===== config.mk =====
export PLATFORM = asap7
export DESIGN_NAME = alu_pipe_flat
export DESIGN_NICKNAME = d
export VERILOG_FILES = /design/src/rtl/alu_pkg.sv /design/src/rtl/alu_pipe_if.sv /design/src/rtl/alu_seq_mult.sv /design/src/rtl/alu_pipe.sv /design/src/flat_wrapper.sv
export SDC_FILE = /design/constraint.sdc
export NUM_CORES = 1
export LEC_CHECK = 0
export BUFFER_PORTS_ARGS = -buffer_cell BUFx2_ASAP7_75t_R
export CORE_MARGIN = 1
export CORE_UTILIZATION = 48
export CORNER = TC
export CTS_BUF_LIST = BUFx4_ASAP7_75t_R
export CTS_CLUSTER_SIZE = 25
export DETAILED_ROUTE_END_ITERATION = 8
export GPL_ROUTABILITY_DRIVEN = 0
export MAX_ROUTING_LAYER = M5
export PLACE_DENSITY = 0.7
export SYNTH_ARGS = -nofsm -noshare
export SYNTH_HDL_FRONTEND = slang
export SYNTH_SLANG_ARGS = --single-unit

===== constraint.sdc =====
# times in ps, capacitances in fF
create_clock -name clk -period 780 [get_ports clk]
set_input_delay 117 -clock clk [delete_from_list [all_inputs] [get_ports clk]]
set_output_delay 117 -clock clk [all_outputs]
set_load 0.5 [all_outputs]

===== src/rtl/alu_pkg.sv =====
// Shared types and helpers for the PID datapath ALU: FSM state, mode-bit
// positions and the signed clamp used by both the add/sub and multiply paths.
package alu_pkg;

  typedef enum logic {
    IDLE = 1'b0,
    MUL  = 1'b1
  } state_t;

  localparam int unsigned MB_SAT      = 0;
  localparam int unsigned MB_MULT4    = 1;
  localparam int unsigned MB_MULT2    = 2;
  localparam int unsigned MB_SUB      = 3;
  localparam int unsigned MB_MULTIPLY = 4;
  localparam int unsigned MODE_W      = 5;

  typedef struct packed {
    logic signed [63:0] value;
    logic               ovf;
  } sat_t;

  // Clamp a sign-extended value to a signed field of 'width' bits.
  function automatic sat_t sat_signed(input logic signed [63:0] value,
                                      input int unsigned         width);
    logic signed [63:0] w_max;
    logic signed [63:0] w_min;
    sat_t               w_res;
    w_max       = (64'sd1 <<< (width - 1)) - 64'sd1;
    w_min       = -(64'sd1 <<< (width - 1));
    w_res.value = value;
    w_res.ovf   = 1'b0;
    if (value > w_max) begin
      w_res.value = w_max;
      w_res.ovf   = 1'b1;
    end else if (value < w_min) begin
      w_res.value = w_min;
      w_res.ovf   = 1'b1;
    end
    return w_res;
  endfunction

endpackage


===== src/rtl/alu_pipe_if.sv =====
// Request/response bundle between the operand-select muxes, the ALU and the
// accumulator register.
interface alu_pipe_if #(
  parameter int unsigned W = 16
);
  logic         start;
  logic [W-1:0] src1;
  logic [W-1:0] src0;
  logic         multiply;
  logic         sub;
  logic         mult2;
  logic         mult4;
  logic         saturate;
  logic         busy;
  logic         done;
  logic [W-1:0] dst;
  logic         ovf;

  modport master (
    output start, src1, src0, multiply, sub, mult2, mult4, saturate,
    input  busy, done, dst, ovf
  );

  modport slave (
    input  start, src1, src0, multiply, sub, mult2, mult4, saturate,
    output busy, done, dst, ovf
  );
endinterface


===== src/rtl/alu_seq_mult.sv =====
// Iterative sign-magnitude shift-add multiplier: one magnitude bit per clock,
// final signed product presented combinationally in the finishing cycle.
module alu_seq_mult
  import alu_pkg::*;
#(
  parameter int unsigned N = 15
) (
  input  logic                 clk,
  input  logic                 rst_n,
  input  logic                 i_load,
  input  logic [N-1:0]         i_a,
  input  logic [N-1:0]         i_b,
  output logic                 o_busy,
  output logic                 o_fin,
  output logic signed [2*N:0]  o_prod
);

  localparam int unsigned CW = $clog2(N + 1);

  state_t             r_state;
  state_t             w_state_nxt;
  logic [2*N-1:0]     r_mcand;
  logic [N-1:0]       r_mplier;
  logic [2*N-1:0]     r_acc;
  logic               r_sign;
  logic [CW-1:0]      r_count;
  logic               w_last;
  logic [N-1:0]       w_abs_a;
  logic [N-1:0]       w_abs_b;
  logic signed [2*N:0] w_mag;

  assign w_last = (r_count == CW'(N));

  always_ff @(posedge clk or negedge rst_n) begin
    if (!rst_n) r_state <= IDLE;
    else        r_state <= w_state_nxt;
  end

  always_comb begin
    w_state_nxt = r_state;
    case (r_state)
      IDLE:    if (i_load) w_state_nxt = MUL;
      MUL:     if (w_last) w_state_nxt = IDLE;
      default: w_state_nxt = IDLE;
    endcase
  end

  always_comb begin
    o_busy = (r_state == MUL);
    o_fin  = (r_state == MUL) && w_last;
  end

  // The most negative operand negates to 2^(N-1), which still fits N bits.
  always_comb begin
    w_abs_a = i_a[N-1] ? ((~i_a) + N'(1)) : i_a;
    w_abs_b = i_b[N-1] ? ((~i_b) + N'(1)) : i_b;
    w_mag   = {1'b0, r_acc};
    o_prod  = r_sign ? -w_mag : w_mag;
  end

  always_ff @(posedge clk or negedge rst_n) begin
    if (!rst_n) begin
      r_mcand  <= '0;
      r_mplier <= '0;
      r_acc    <= '0;
      r_sign   <= 1'b0;
      r_count  <= '0;
    end else if (r_state == IDLE && i_load) begin
      r_mcand  <= {{N{1'b0}}, w_abs_a};
      r_mplier <= w_abs_b;
      r_acc    <= '0;
      r_sign   <= i_a[N-1] ^ i_b[N-1];
      r_count  <= '0;
    end else if (r_state == MUL && !w_last) begin
      if (r_mplier[0]) r_acc <= r_acc + r_mcand;
      r_mcand  <= r_mcand << 1;
      r_mplier <= r_mplier >> 1;
      r_count  <= r_count + CW'(1);
    end
  end

endmodule


===== src/rtl/alu_pipe.sv =====
// PID datapath ALU: single-cycle scaled add/sub with optional clamp, and a
// multi-cycle fractional multiply; result and overflow flag are registered.
module alu_pipe
  import alu_pkg::*;
#(
  parameter int unsigned W        = 16,
  parameter int unsigned SAT_W    = 12,
  parameter int unsigned MUL_FRAC = 12,
  parameter int unsigned MSAT_W   = 15
) (
  input  logic       clk,
  input  logic       rst_n,
  alu_pipe_if.slave  bus
);

  logic [MODE_W-1:0]   w_mode;
  logic [W-1:0]        w_scaled0;
  logic [W-1:0]        w_addend;
  logic [W-1:0]        w_sum;
  sat_t                w_add_sat;
  sat_t                w_mul_sat;
  logic signed [2*W-2:0] w_prod;
  logic signed [2*W-2:0] w_shr;
  logic                w_busy;
  logic                w_fin;
  logic                w_accept;
  logic                w_add_go;
  logic                w_mul_go;
  logic                w_unused;

  logic [W-1:0]        r_dst;
  logic                r_done;
  logic                r_ovf;

  assign w_mode = {bus.multiply, bus.sub, bus.mult2, bus.mult4, bus.saturate};

  assign w_accept = bus.start && !w_busy;
  assign w_add_go = w_accept && !w_mode[MB_MULTIPLY];
  assign w_mul_go = w_accept &&  w_mode[MB_MULTIPLY];

  always_comb begin
    w_scaled0 = bus.src0;
    if (w_mode[MB_MULT2])      w_scaled0 = bus.src0 << 1;
    else if (w_mode[MB_MULT4]) w_scaled0 = bus.src0 << 2;

    w_addend  = w_mode[MB_SUB] ? ~w_scaled0 : w_scaled0;
    w_sum     = bus.src1 + w_addend + W'(w_mode[MB_SUB]);

    w_add_sat = sat_signed(64'(signed'(w_sum)), SAT_W);
    if (!w_mode[MB_SAT]) begin
      w_add_sat.value = 64'(signed'(w_sum));
      w_add_sat.ovf   = 1'b0;
    end

    w_shr     = w_prod >>> MUL_FRAC;
    w_mul_sat = sat_signed(64'(w_shr), MSAT_W);
  end

  alu_seq_mult #(
    .N (W - 1)
  ) u_mult (
    .clk    (clk),
    .rst_n  (rst_n),
    .i_load (w_mul_go),
    .i_a    (bus.src1[W-2:0]),
    .i_b    (w_scaled0[W-2:0]),
    .o_busy (w_busy),
    .o_fin  (w_fin),
    .o_prod (w_prod)
  );

  // Start is gated by busy, so an add can never collide with a multiply finish.
  always_ff @(posedge clk or negedge rst_n) begin
    if (!rst_n) begin
      r_dst  <= '0;
      r_ovf  <= 1'b0;
      r_done <= 1'b0;
    end else begin
      r_done <= 1'b0;
      if (w_add_go) begin
        r_dst  <= w_add_sat.value[W-1:0];
        r_ovf  <= w_add_sat.ovf;
        r_done <= 1'b1;
      end else if (w_fin) begin
        r_dst  <= w_mul_sat.value[W-1:0];
        r_ovf  <= w_mul_sat.ovf;
        r_done <= 1'b1;
      end
    end
  end

  assign w_unused = &{1'b0, w_add_sat.value[63:W], w_mul_sat.value[63:W]};

  assign bus.busy = w_busy;
  assign bus.done = r_done;
  assign bus.dst  = r_dst;
  assign bus.ovf  = r_ovf;

endmodule


===== src/flat_wrapper.sv =====
// flat-port wrapper written by rule: the top's interface ports become plain ports
module alu_pipe_flat import alu_pkg::*;
#(
  parameter int unsigned W        = 16,
  parameter int unsigned SAT_W    = 12,
  parameter int unsigned MUL_FRAC = 12,
  parameter int unsigned MSAT_W   = 15
)
  (clk, rst_n, bus_start, bus_src1, bus_src0, bus_multiply, bus_sub, bus_mult2, bus_mult4, bus_saturate, bus_busy, bus_done, bus_dst, bus_ovf);
  alu_pipe_if #(.W(W)) bus_i ();
  input  logic clk;
  input  logic rst_n;
  input wire logic [$bits(bus_i.start)-1:0] bus_start;
  input wire logic [$bits(bus_i.src1)-1:0] bus_src1;
  input wire logic [$bits(bus_i.src0)-1:0] bus_src0;
  input wire logic [$bits(bus_i.multiply)-1:0] bus_multiply;
  input wire logic [$bits(bus_i.sub)-1:0] bus_sub;
  input wire logic [$bits(bus_i.mult2)-1:0] bus_mult2;
  input wire logic [$bits(bus_i.mult4)-1:0] bus_mult4;
  input wire logic [$bits(bus_i.saturate)-1:0] bus_saturate;
  output wire logic [$bits(bus_i.busy)-1:0] bus_busy;
  output wire logic [$bits(bus_i.done)-1:0] bus_done;
  output wire logic [$bits(bus_i.dst)-1:0] bus_dst;
  output wire logic [$bits(bus_i.ovf)-1:0] bus_ovf;
  assign bus_i.start = bus_start;
  assign bus_i.src1 = bus_src1;
  assign bus_i.src0 = bus_src0;
  assign bus_i.multiply = bus_multiply;
  assign bus_i.sub = bus_sub;
  assign bus_i.mult2 = bus_mult2;
  assign bus_i.mult4 = bus_mult4;
  assign bus_i.saturate = bus_saturate;
  assign bus_busy = bus_i.busy;
  assign bus_done = bus_i.done;
  assign bus_dst = bus_i.dst;
  assign bus_ovf = bus_i.ovf;
  alu_pipe #(.W(W), .SAT_W(SAT_W), .MUL_FRAC(MUL_FRAC), .MSAT_W(MSAT_W)) u_core (.clk(clk), .rst_n(rst_n), .bus(bus_i));
endmodule

==> results of run 1 <==
## final cells by class
type	count	area, um2
flip-flops and latches	99	37.53
well taps	132	3.849
clock inverters	7	0.9331
tie cells	99	4.330
fillers	1717	157.4
repair buffers	69	5.263
clock buffers	9	0.9185
multi-input cells	939	105.8
inverters	101	4.447
## state kept, by name, summed over array words and instances, names as in the netlist
signal,cells
u_core.u_mult.r_mplier,15
u_core.bus.ovf,1
u_core.u_mult.r_acc,30
u_core.u_mult.r_count,4
u_core.bus.done,1
u_core.u_mult.o_busy,1
u_core.u_mult.r_sign,1
u_core.bus.dst,16
u_core.u_mult.r_mcand,30
## per-stage QoR
step / hold slack [ps] / instance area (um2) / power [W] / std cells / util [%]
after floorplan: 67.80 / 160.5 / 0.001319 / 1337 / -
after global placement: 70.43 / 161.2 / 0.001388 / 1439 / 50.30
after detailed placement: 70.29 / 161.2 / 0.001398 / 1439 / 50.30
after CTS: 57.87 / 163.0 / 0.001482 / 1455 / 50.88
after global routing: 55.35 / 163.0 / 0.001540 / 1455 / 50.88
final: 57.79 / 163.0 / 0.001481 / 1455 / 50.88
## worst paths after layout
| kind | end | slack (ps) | cells past startpoint |
|---|---|---|---|
| setup / recovery | u_core.bus.dst[5] | 168 | 13 |
| hold / removal | u_core.u_mult.r_acc[3] | 58 | 1 |
| setup reg to reg | u_core.bus.dst[11] | 226 | 12 |
| hold reg to reg | u_core.u_mult.r_mplier[14] | 69 | 2 |
| max in group asynchronous | u_core.bus.done | 576 | 2 |
| min in group clk | u_core.u_mult.r_mplier[14] | 69 | 2 |
## kinds of logic (layout without fill, tap and decap cells)
family	after synthesis	after routing	share of synthesized area, %
compound gates	377	377	27.92
xor+xnor	119	119	12.22
fa+ha+maj	51	51	4.379
buf+inv	200	186	8.207
flops	99	99	24.03
other cells	1	99	0.02801
simple gates	392	392	23.22
## cells in the mapped netlist (2+ instances only)
cell type | n | area share (%)
AOI21x1 | 24 | 1.8
NOR3x1 | 7 | 0.72
AND5x1 | 4 | 0.30
AND5x2 | 2 | 0.37
BUFx6f | 3 | 0.28
FAx1 | 2 | 0.26
XNOR2x2 | 85 | 8.7
AND3x1 | 45 | 2.5
XOR2x2 | 34 | 3.5
BUFx3 | 12 | 0.67
AO32x1 | 2 | 0.15
NOR2x1 | 33 | 1.8
AO221x1 | 9 | 0.84
OR3x1 | 60 | 3.4
OAI21x1 | 53 | 4.0
OA22x2 | 4 | 0.37
BUFx12f | 4 | 0.67
OA211x2 | 76 | 5.7
AND2x2 | 65 | 3.6
OA21x2 | 64 | 4.2
BUFx2 | 80 | 3.7
AOI211x1 | 13 | 1.5
NAND3x1 | 2 | 0.21
AND4x1 | 18 | 1.2
AO31x2 | 9 | 1.3
NAND2x1 | 97 | 5.4
AO22x1 | 6 | 0.50
OR4x1 | 11 | 0.72
MAJx2 | 49 | 4.1
INVx2 | 2 | 0.075
OR5x1 | 8 | 0.60
INVx1 | 99 | 2.8
OR2x2 | 37 | 2.1
AO211x2 | 8 | 1.2
AO21x1 | 103 | 5.8
DFFASRHQNx1 | 99 | 24
## layer usage
layer	global-route usage, %	part of all wire, %	vias up
M3	20.64	50	587
M4	2.200	8.6	46
M6	-	0	0
M1	-	-	4360
M5	1.601	1.5	0
M2	24.40	40	6555
M7	-	0	-
## power by group through the flow
stage,sequential [W],clock (W),combinational (W)
2_1_floorplan,0.000330,0,0.000988
3_3_place_gp,0.000393,0,0.000995
3_5_place_dp,0.000394,0,0.00100
4_1_cts,0.000389,0.0000869,0.00101
5_1_grt,0.000398,0.0000912,0.00105
6_report,0.000389,0.0000864,0.00101
==> results.cfg, run 1 <==
[run_status]
status = finished clean

[clock_tree]
htreeDepth = 3
path_clk_slew_ps = 31
tritoncts = done
cts.sinks = 99
clock-root-buffer = BUFx4
post-cts-setup-buffers = 0
cts-resized-gates = 0
cts_hold_buf = 0
clockBufferDepth = 2
clk_latency_ps = 72
numCtsBuffers = 9

[worst_setup_path]
worst_path_largest_cell_delay_ps = 67
end_kind = flip-flop
required_ps = 844
criticalPathCategory = input port to flip-flop
critical_path.top_delay_family = simple AND/OR/NAND/NOR gates
start_kind = input port
crit_arrival_ps = 677
path_cells = BUFx2 > BUFx6f > NOR2x1 > AO31x2 > OR5x1 > OR3x1 > OR5x1 > OA211x2 > NAND2x1 > AND3x1 > AO31x2 > OAI21x1 > OA211x2
path_max_fanout = 49
worstReg2RegStart = u_core.u_mult.r_acc[10]
crit_path_start = bus_mult2
cp_slowest_cell = NOR2x1
crit_buf_inv = 2

[yosys]
syn_area_um2 = 156.2
ys_ff_latch = 99
yosys_warnings = 1
synth_area_per_cell_um2 = 0.1260
ys.flop_type = DFFASRHQNx1
async_flop_share_pct = 100.0
synth-seq-area-share_pct = 24.03
yosysUniqueCellTypes = 46
syn_inst = 1239

[timing]
setup_ws_ps = 167.7
hold_violations = 0
clock_skew_ps = 7.715
max_slew.worst_pin.slew_ps = 224.2
max_slew_margin_pct = 29.95
setup_viol = 0
rsz0062_at_grt = no
finalMaxSlewViolations = 0
period_needed_ps = 612.3
setup_tns_ps = 0
fin_crit_sh_pct = 78.51
fmax_mhz = 1633

[flow_run]
max_cap_viol_count = 0

[layout]
area_growth_pct = 4.407
fin_nets = 1360
layout_commonest_cell = AO21x1
mostFrequentLayoutCells = AO21x1, INVx1, DFFASRHQNx1, TIEHIx1, NAND2x1
antenna_cells = 0
drive_above_1_share_pct = 39.76

[global_route]
globalRouteOverflowTotal = 0
grt_pass1_vias = 10125
grt_max_degree = 60
grt_pass1_wl_um = 5291
grtUsageTotal_pct = 13.12

[pwr]
peakVddDrop_mv = 2.711
p_comb_share_pct = 67.9
power.share.switching_pct = 41.86
power_density_nw_per_um2 = 9083
p_int_w = 0.0008610
seqPwrFrac_pct = 26.3
clockPowerShare_pct = 5.8
p_switching_w = 0.0006199
p_leak_nw = 108.7

[die]
fp.dieH_um = 20.04
start_util_pct = 48.74
fp-row-count = 66
die_area_um2 = 401.5
die_w_um = 20.04
core_area_um2 = 320.4
ios = 59

[placed_design]
pre_cts_ws_ps = 102.5
port_buffers = 58
hpwl_um = 2572

[drt]
wl_per_cell_um = 2.313
viasPerCell = 7.937
routedLengthm2_um = 1330
post-route-drc-count = 0
drt_iter0_markers = 273
route.m3.wl_um = 1694
firstDrtPassIters = 4
finalWirelength_um = 3365
wl_m4_um = 288
via_count = 11548
ant_nets = 0

[hold_path]
hold_path.class = input port to asynchronous set/reset pin
(Power assumes the default switching activity.)
==> run 2: changes to the inputs <==
--- a/config.mk
+++ b/config.mk
@@ -14,7 +14,7 @@
 export DETAILED_ROUTE_END_ITERATION = 8
 export GPL_ROUTABILITY_DRIVEN = 0
 export MAX_ROUTING_LAYER = M5
-export PLACE_DENSITY = 0.7
+export PLACE_DENSITY = 0.72
 export SYNTH_ARGS = -nofsm -noshare
 export SYNTH_HDL_FRONTEND = slang
 export SYNTH_SLANG_ARGS = --single-unit
==> constraint.sdc (replaced) <==
# times in ps, capacitances in fF
create_clock -name clk -period 522 [get_ports clk]
set_input_delay 78.3 -clock clk [delete_from_list [all_inputs] [get_ports clk]]
set_output_delay 78.3 -clock clk [all_outputs]
set_load 0.5 [all_outputs]
==> results.cfg, run 2 (synthesis results as in run 1) <==
[placed_design]
placedInstanceArea_um2 = 173.4
port_buffers = 58
hpwl_um = 2745

[global_route]
globalRouteOverflowTotal = 0
grt_max_degree = 59
grt_pass1_vias = 10631
grt_pass1_wl_um = 5385
use_m4_pct = 2.355
grt_busiest_layer = M2
grtUsageTotal_pct = 13.37
use_m3_pct = 20.93
grt_use_m2_pct = 25.04

[timing]
fmax_mhz = 1953
finalMaxSlewViolations = 0
hold_violations = 0
max_slew.worst_pin.slew_ps = 254.2
clock_skew_ps = 5.190
fin_hold_ws_ps = 21.49
period_needed_ps = 512.1
setup_tns_ps = 0
fin_crit_sh_pct = 98.11
max_slew_margin_pct = 20.56
setup_viol = 0

[layout]
fillers = 1701
layout_commonest_cell = BUFx3
mostFrequentLayoutCells = BUFx3, AO21x1, DFFASRHQNx1, TIEHIx1, INVx1
final_area_um2 = 175.5
antenna_cells = 0
area_growth_pct = 12.39
fin_nets = 1496
drive_above_1_share_pct = 45.65

[die]
start_util_pct = 48.74
fp-row-count = 66
fp.dieH_um = 20.04
core_area_um2 = 320.4
ios = 59
die_w_um = 20.04
die_area_um2 = 401.5

[worst_setup_path]
crit_arrival_ps = 564
crit_end = u_core.u_mult.r_acc[28]
criticalPathCategory = flip-flop to flip-flop
path_max_fanout = 5
reg2reg_slack_ps = 10
required_ps = 574
crit_path_start = u_core.u_mult.r_acc[0]
end_kind = flip-flop
r2r_cells = 14
worstReg2RegStart = u_core.u_mult.r_acc[0]
rr_endpoint = u_core.u_mult.r_acc[28]
start_kind = flip-flop

[clock_tree]
htreeDepth = 3
path_clk_slew_ps = 29
tritoncts = done
clock-root-buffer = BUFx4
clk_latency_ps = 69
cts.sinks = 99
numCtsBuffers = 9
clockBufferDepth = 2

[drt]
ant_nets = 0
wl_m4_um = 348
route.m3.wl_um = 1746
via_count = 12137
drt_iter0_markers = 279
viasPerCell = 7.629
firstDrtPassIters = 6
post-route-drc-count = 0
routedLengthm2_um = 1345
wl_per_cell_um = 2.189
finalWirelength_um = 3483

[pwr]
p_comb_share_pct = 70.8
p_switching_w = 0.0009431
peakVddDrop_mv = 5.439
power.share.switching_pct = 41.12
p_int_w = 0.001350
clockPowerShare_pct = 5.1
power_density_nw_per_um2 = 13070
p_leak_nw = 125.5
seqPwrFrac_pct = 24.1

[flow_run]
max_cap_viol_count = 0

[hold_path]
hold_path.class = input port to asynchronous set/reset pin

[run_status]
status = finished clean
## run 2: timing repair
action / CTS / global route
resized for setup: 0 / 2
setup endpoints to repair: 0 / 6
setup buffers: 0 / 4
hold buffers: 0 / 0
## run 2: how the worst min path moves through the flow
| stage | cells past startpoint | end | from |
|---|---|---|---|
| floorplan | 0 | u_core.bus.done | rst_n |
| global placement | 2 | u_core.u_mult.r_mplier[14] | u_core.u_mult.r_mplier[14] |
| detailed placement | 2 | u_core.u_mult.r_mplier[14] | u_core.u_mult.r_mplier[14] |
| CTS | 1 | u_core.u_mult.r_acc[1] | rst_n |
| global route | 1 | u_core.u_mult.r_acc[2] | rst_n |
| finish | 1 | u_core.u_mult.r_acc[3] | rst_n |
## run 2: cell type report
type | instances | area, um2 | share of cell area [%]
Multi-Input combinational cell | 940 | 106.1 | 60.47
Sequential cell | 99 | 37.53 | 21.38
Timing Repair Buffer | 204 | 17.77 | 10.13
Inverter | 101 | 4.461 | 2.542
Tie cell | 99 | 4.330 | 2.467
Tap cell | 132 | 3.849 | 2.193
Clock buffer | 9 | 0.9185 | 0.5233
Clock inverter | 7 | 0.5249 | 0.2991
## run 2: power groups by stage
stage,Clock [W],Combinational (W),Sequential [W]
floorplan,0,0.00148,0.000493
global placement,0,0.00159,0.000557
detailed placement,0,0.00161,0.000558
CTS,0.000118,0.00161,0.000551
global route,0.000124,0.00169,0.000563
finish,0.000116,0.00162,0.000553
## run 2: per-stage QoR
step           instances  power, W  utilization, %  setup slack, ps
6_report            1591  0.002293           54.77            9.856
5_1_grt             1591  0.002380           54.77          -0.8774
4_1_cts             1586  0.002280           54.58            1.475
3_5_place_dp        1570  0.002165           54.13           -42.17
3_3_place_gp        1570  0.002146           54.13           -37.68
2_1_floorplan       1337  0.001972               -           -17.29
## run 2: metal layers
metal	up-vias	share of wire [%]
M2	6797	39
M3	668	50
M4	38	10
M7	-	0
M6	0	0
M1	4634	-
M5	0	1.2
## run 2: worst max-delay path: stages, from the launching register on
cell,delay (ps)
DFFASRHQNx1,86
NOR2x1,26
FAx1,31
MAJx2,38
MAJx2,32
OA22x2,29
AO21x1,26
OR3x1,33
AO21x2,31
OA221x2,35
MAJx2,29
MAJx2,28
XNOR2x2,31
AOI211x1,20
NOR2x1,17
==> run 3: changes to the inputs <==
--- a/config.mk
+++ b/config.mk
@@ -14,7 +14,7 @@
 export DETAILED_ROUTE_END_ITERATION = 8
 export GPL_ROUTABILITY_DRIVEN = 0
 export MAX_ROUTING_LAYER = M5
-export PLACE_DENSITY = 0.72
+export PLACE_DENSITY = 0.67
 export SYNTH_ARGS = -nofsm -noshare
 export SYNTH_HDL_FRONTEND = slang
 export SYNTH_SLANG_ARGS = --single-unit
==> constraint.sdc (replaced) <==
# times in ps, capacitances in fF
create_clock -name clk -period 535 [get_ports clk]
set_input_delay 80.25 -clock clk [delete_from_list [all_inputs] [get_ports clk]]
set_output_delay 80.25 -clock clk [all_outputs]
set_load 2 [all_outputs]
==> results.cfg, run 3 (synthesis results as in run 1) <==
[die]
ios = 59
core_area_um2 = 320.4
start_util_pct = 48.74
die_w_um = 20.04
die_area_um2 = 401.5
fp.dieH_um = 20.04
fp-row-count = 66

[timing]
hold_violations = 0
period_needed_ps = 509.6
clock_skew_ps = 5.926
rsz0062_at_grt = no
max_slew_margin_pct = 17.74
fin_crit_sh_pct = 95.24
finalMaxSlewViolations = 0
setup_viol = 0
max_slew.worst_pin.slew_ps = 263.2
fmax_mhz = 1963
fin_hold_ws_ps = 22.59
setup_ws_ps = 25.45

[clock_tree]
cts-resized-gates = 0
clock-root-buffer = BUFx4
cts_hold_buf = 0
tritoncts = done
htreeDepth = 3
clk_latency_ps = 71
clockBufferDepth = 2
post-cts-setup-buffers = 0
cts.sinks = 99
numCtsBuffers = 9
path_clk_slew_ps = 30

[global_route]
grt_max_degree = 100
globalRouteOverflowTotal = 0
grt_pass1_wl_um = 5418
grtUsageTotal_pct = 13.46
grt_pass1_vias = 10494

[placed_design]
hpwl_um = 2705
pre_cts_ws_ps = -33.74
port_buffers = 58

[worst_setup_path]
criticalPathCategory = flip-flop to flip-flop
end_kind = flip-flop
reg2reg_slack_ps = 25
crit_buf_inv = 0
required_ps = 588
path_cells = AND4x1 > AND5x1 > AND5x1 > AND3x1 > AND3x2 > AND3x1 > AND3x1 > AND2x2 > AO21x1 > AO21x2 > AO22x1 > AO221x1
path_max_fanout = 13
r2r_cells = 12
worst_path_largest_cell_delay_ps = 73
cp.depth = 12
rr_endpoint = u_core.bus.dst[11]
crit_path_start = u_core.u_mult.r_acc[0]
cp_slowest_cell = DFFASRHQNx1
critical_path.top_delay_family = simple AND/OR/NAND/NOR gates
crit_arrival_ps = 563
path_common_cell = AND3x1
crit_end = u_core.bus.dst[11]
worstReg2RegStart = u_core.u_mult.r_acc[0]
start_kind = flip-flop

[drt]
finalWirelength_um = 3455
firstDrtPassIters = 4
drt_iter0_markers = 300
wl_per_cell_um = 2.203
post-route-drc-count = 0
ant_nets = 0
viasPerCell = 7.521
route.m3.wl_um = 1702
wl_m4_um = 285
via_count = 11793
routedLengthm2_um = 1414

[run_status]
status = finished clean

[flow_run]
max_cap_viol_count = 0

[pwr]
power_density_nw_per_um2 = 12830
p_leak_nw = 122.6
peakVddDrop_mv = 4.228

[hold_path]
hold_path.class = input port to asynchronous set/reset pin

[layout]
antenna_cells = 0
area_growth_pct = 10.92
mostFrequentLayoutCells = BUFx3, AO21x1, DFFASRHQNx1, TIEHIx1, INVx1
drive_above_1_share_pct = 44.71
fin_nets = 1473
layout_commonest_cell = BUFx3
## run 3: per-stage QoR
step           cells  cell area, um2  setup TNS, ps  utilization (%)  power, W
2_1_floorplan   1337           160.9         -56.04                -  0.001937
3_3_place_gp    1552           171.7         -273.7            53.58  0.002092
3_5_place_dp    1552           171.7         -364.8            53.58  0.002106
4_1_cts         1568           173.2              0            54.06  0.002224
5_1_grt         1568           173.2              0            54.06  0.002307
6_report        1568           173.2              0            54.06  0.002223
## run 3: cell type report
cell class              count  area (um2)
fillers                  1750       147.2
repair buffers            182       15.67
tie cells                  99       4.330
flip-flops and latches     99       37.53
clock buffers              10       1.021
inverters                 101       4.461
well taps                 132       3.849
multi-input cells         939       105.9
clock inverters             6      0.5103
## run 3: worst register-to-register path, delay by kind of cell (launching register included)
kind | cells | stage delay [ps]
flip-flops | 1 | 73
AND/OR/NAND/NOR | 8 | 304
AO/OA/AOI/OAI | 4 | 117
## run 3: how the worst min path moves through the flow
stage,start,endpoint,slack [ps]
floorplan,rst_n,u_core.bus.done,59
global placement,u_core.u_mult.r_mplier[14],u_core.u_mult.r_mplier[14],70
detailed placement,u_core.u_mult.r_mplier[14],u_core.u_mult.r_mplier[14],70
CTS,rst_n,u_core.u_mult.r_mplier[9],38
global route,rst_n,u_core.u_mult.r_mplier[9],26
finish,rst_n,u_core.u_mult.r_mplier[9],23
## run 3: power breakdown
part	internal, W	switching (W)	leakage [nW]	total (W)
sequential	0.000390	0.000157	17.6	0.000547
clock	0.0000393	0.0000801	1.78	0.000119
combinational	0.000869	0.000687	103	0.00156
## run 3: layer usage
| layer | vias to the layer above | track usage [%] | share of wire [%] |
|---|---|---|---|
| M1 | 4586 | - | - |
| M2 | 6548 | 25.99 | 41 |
| M3 | 614 | 20.73 | 49 |
| M4 | 45 | 1.824 | 8.2 |
| M5 | 0 | 1.611 | 1.5 |
| M6 | 0 | - | 0 |
| M7 | - | - | 0 |
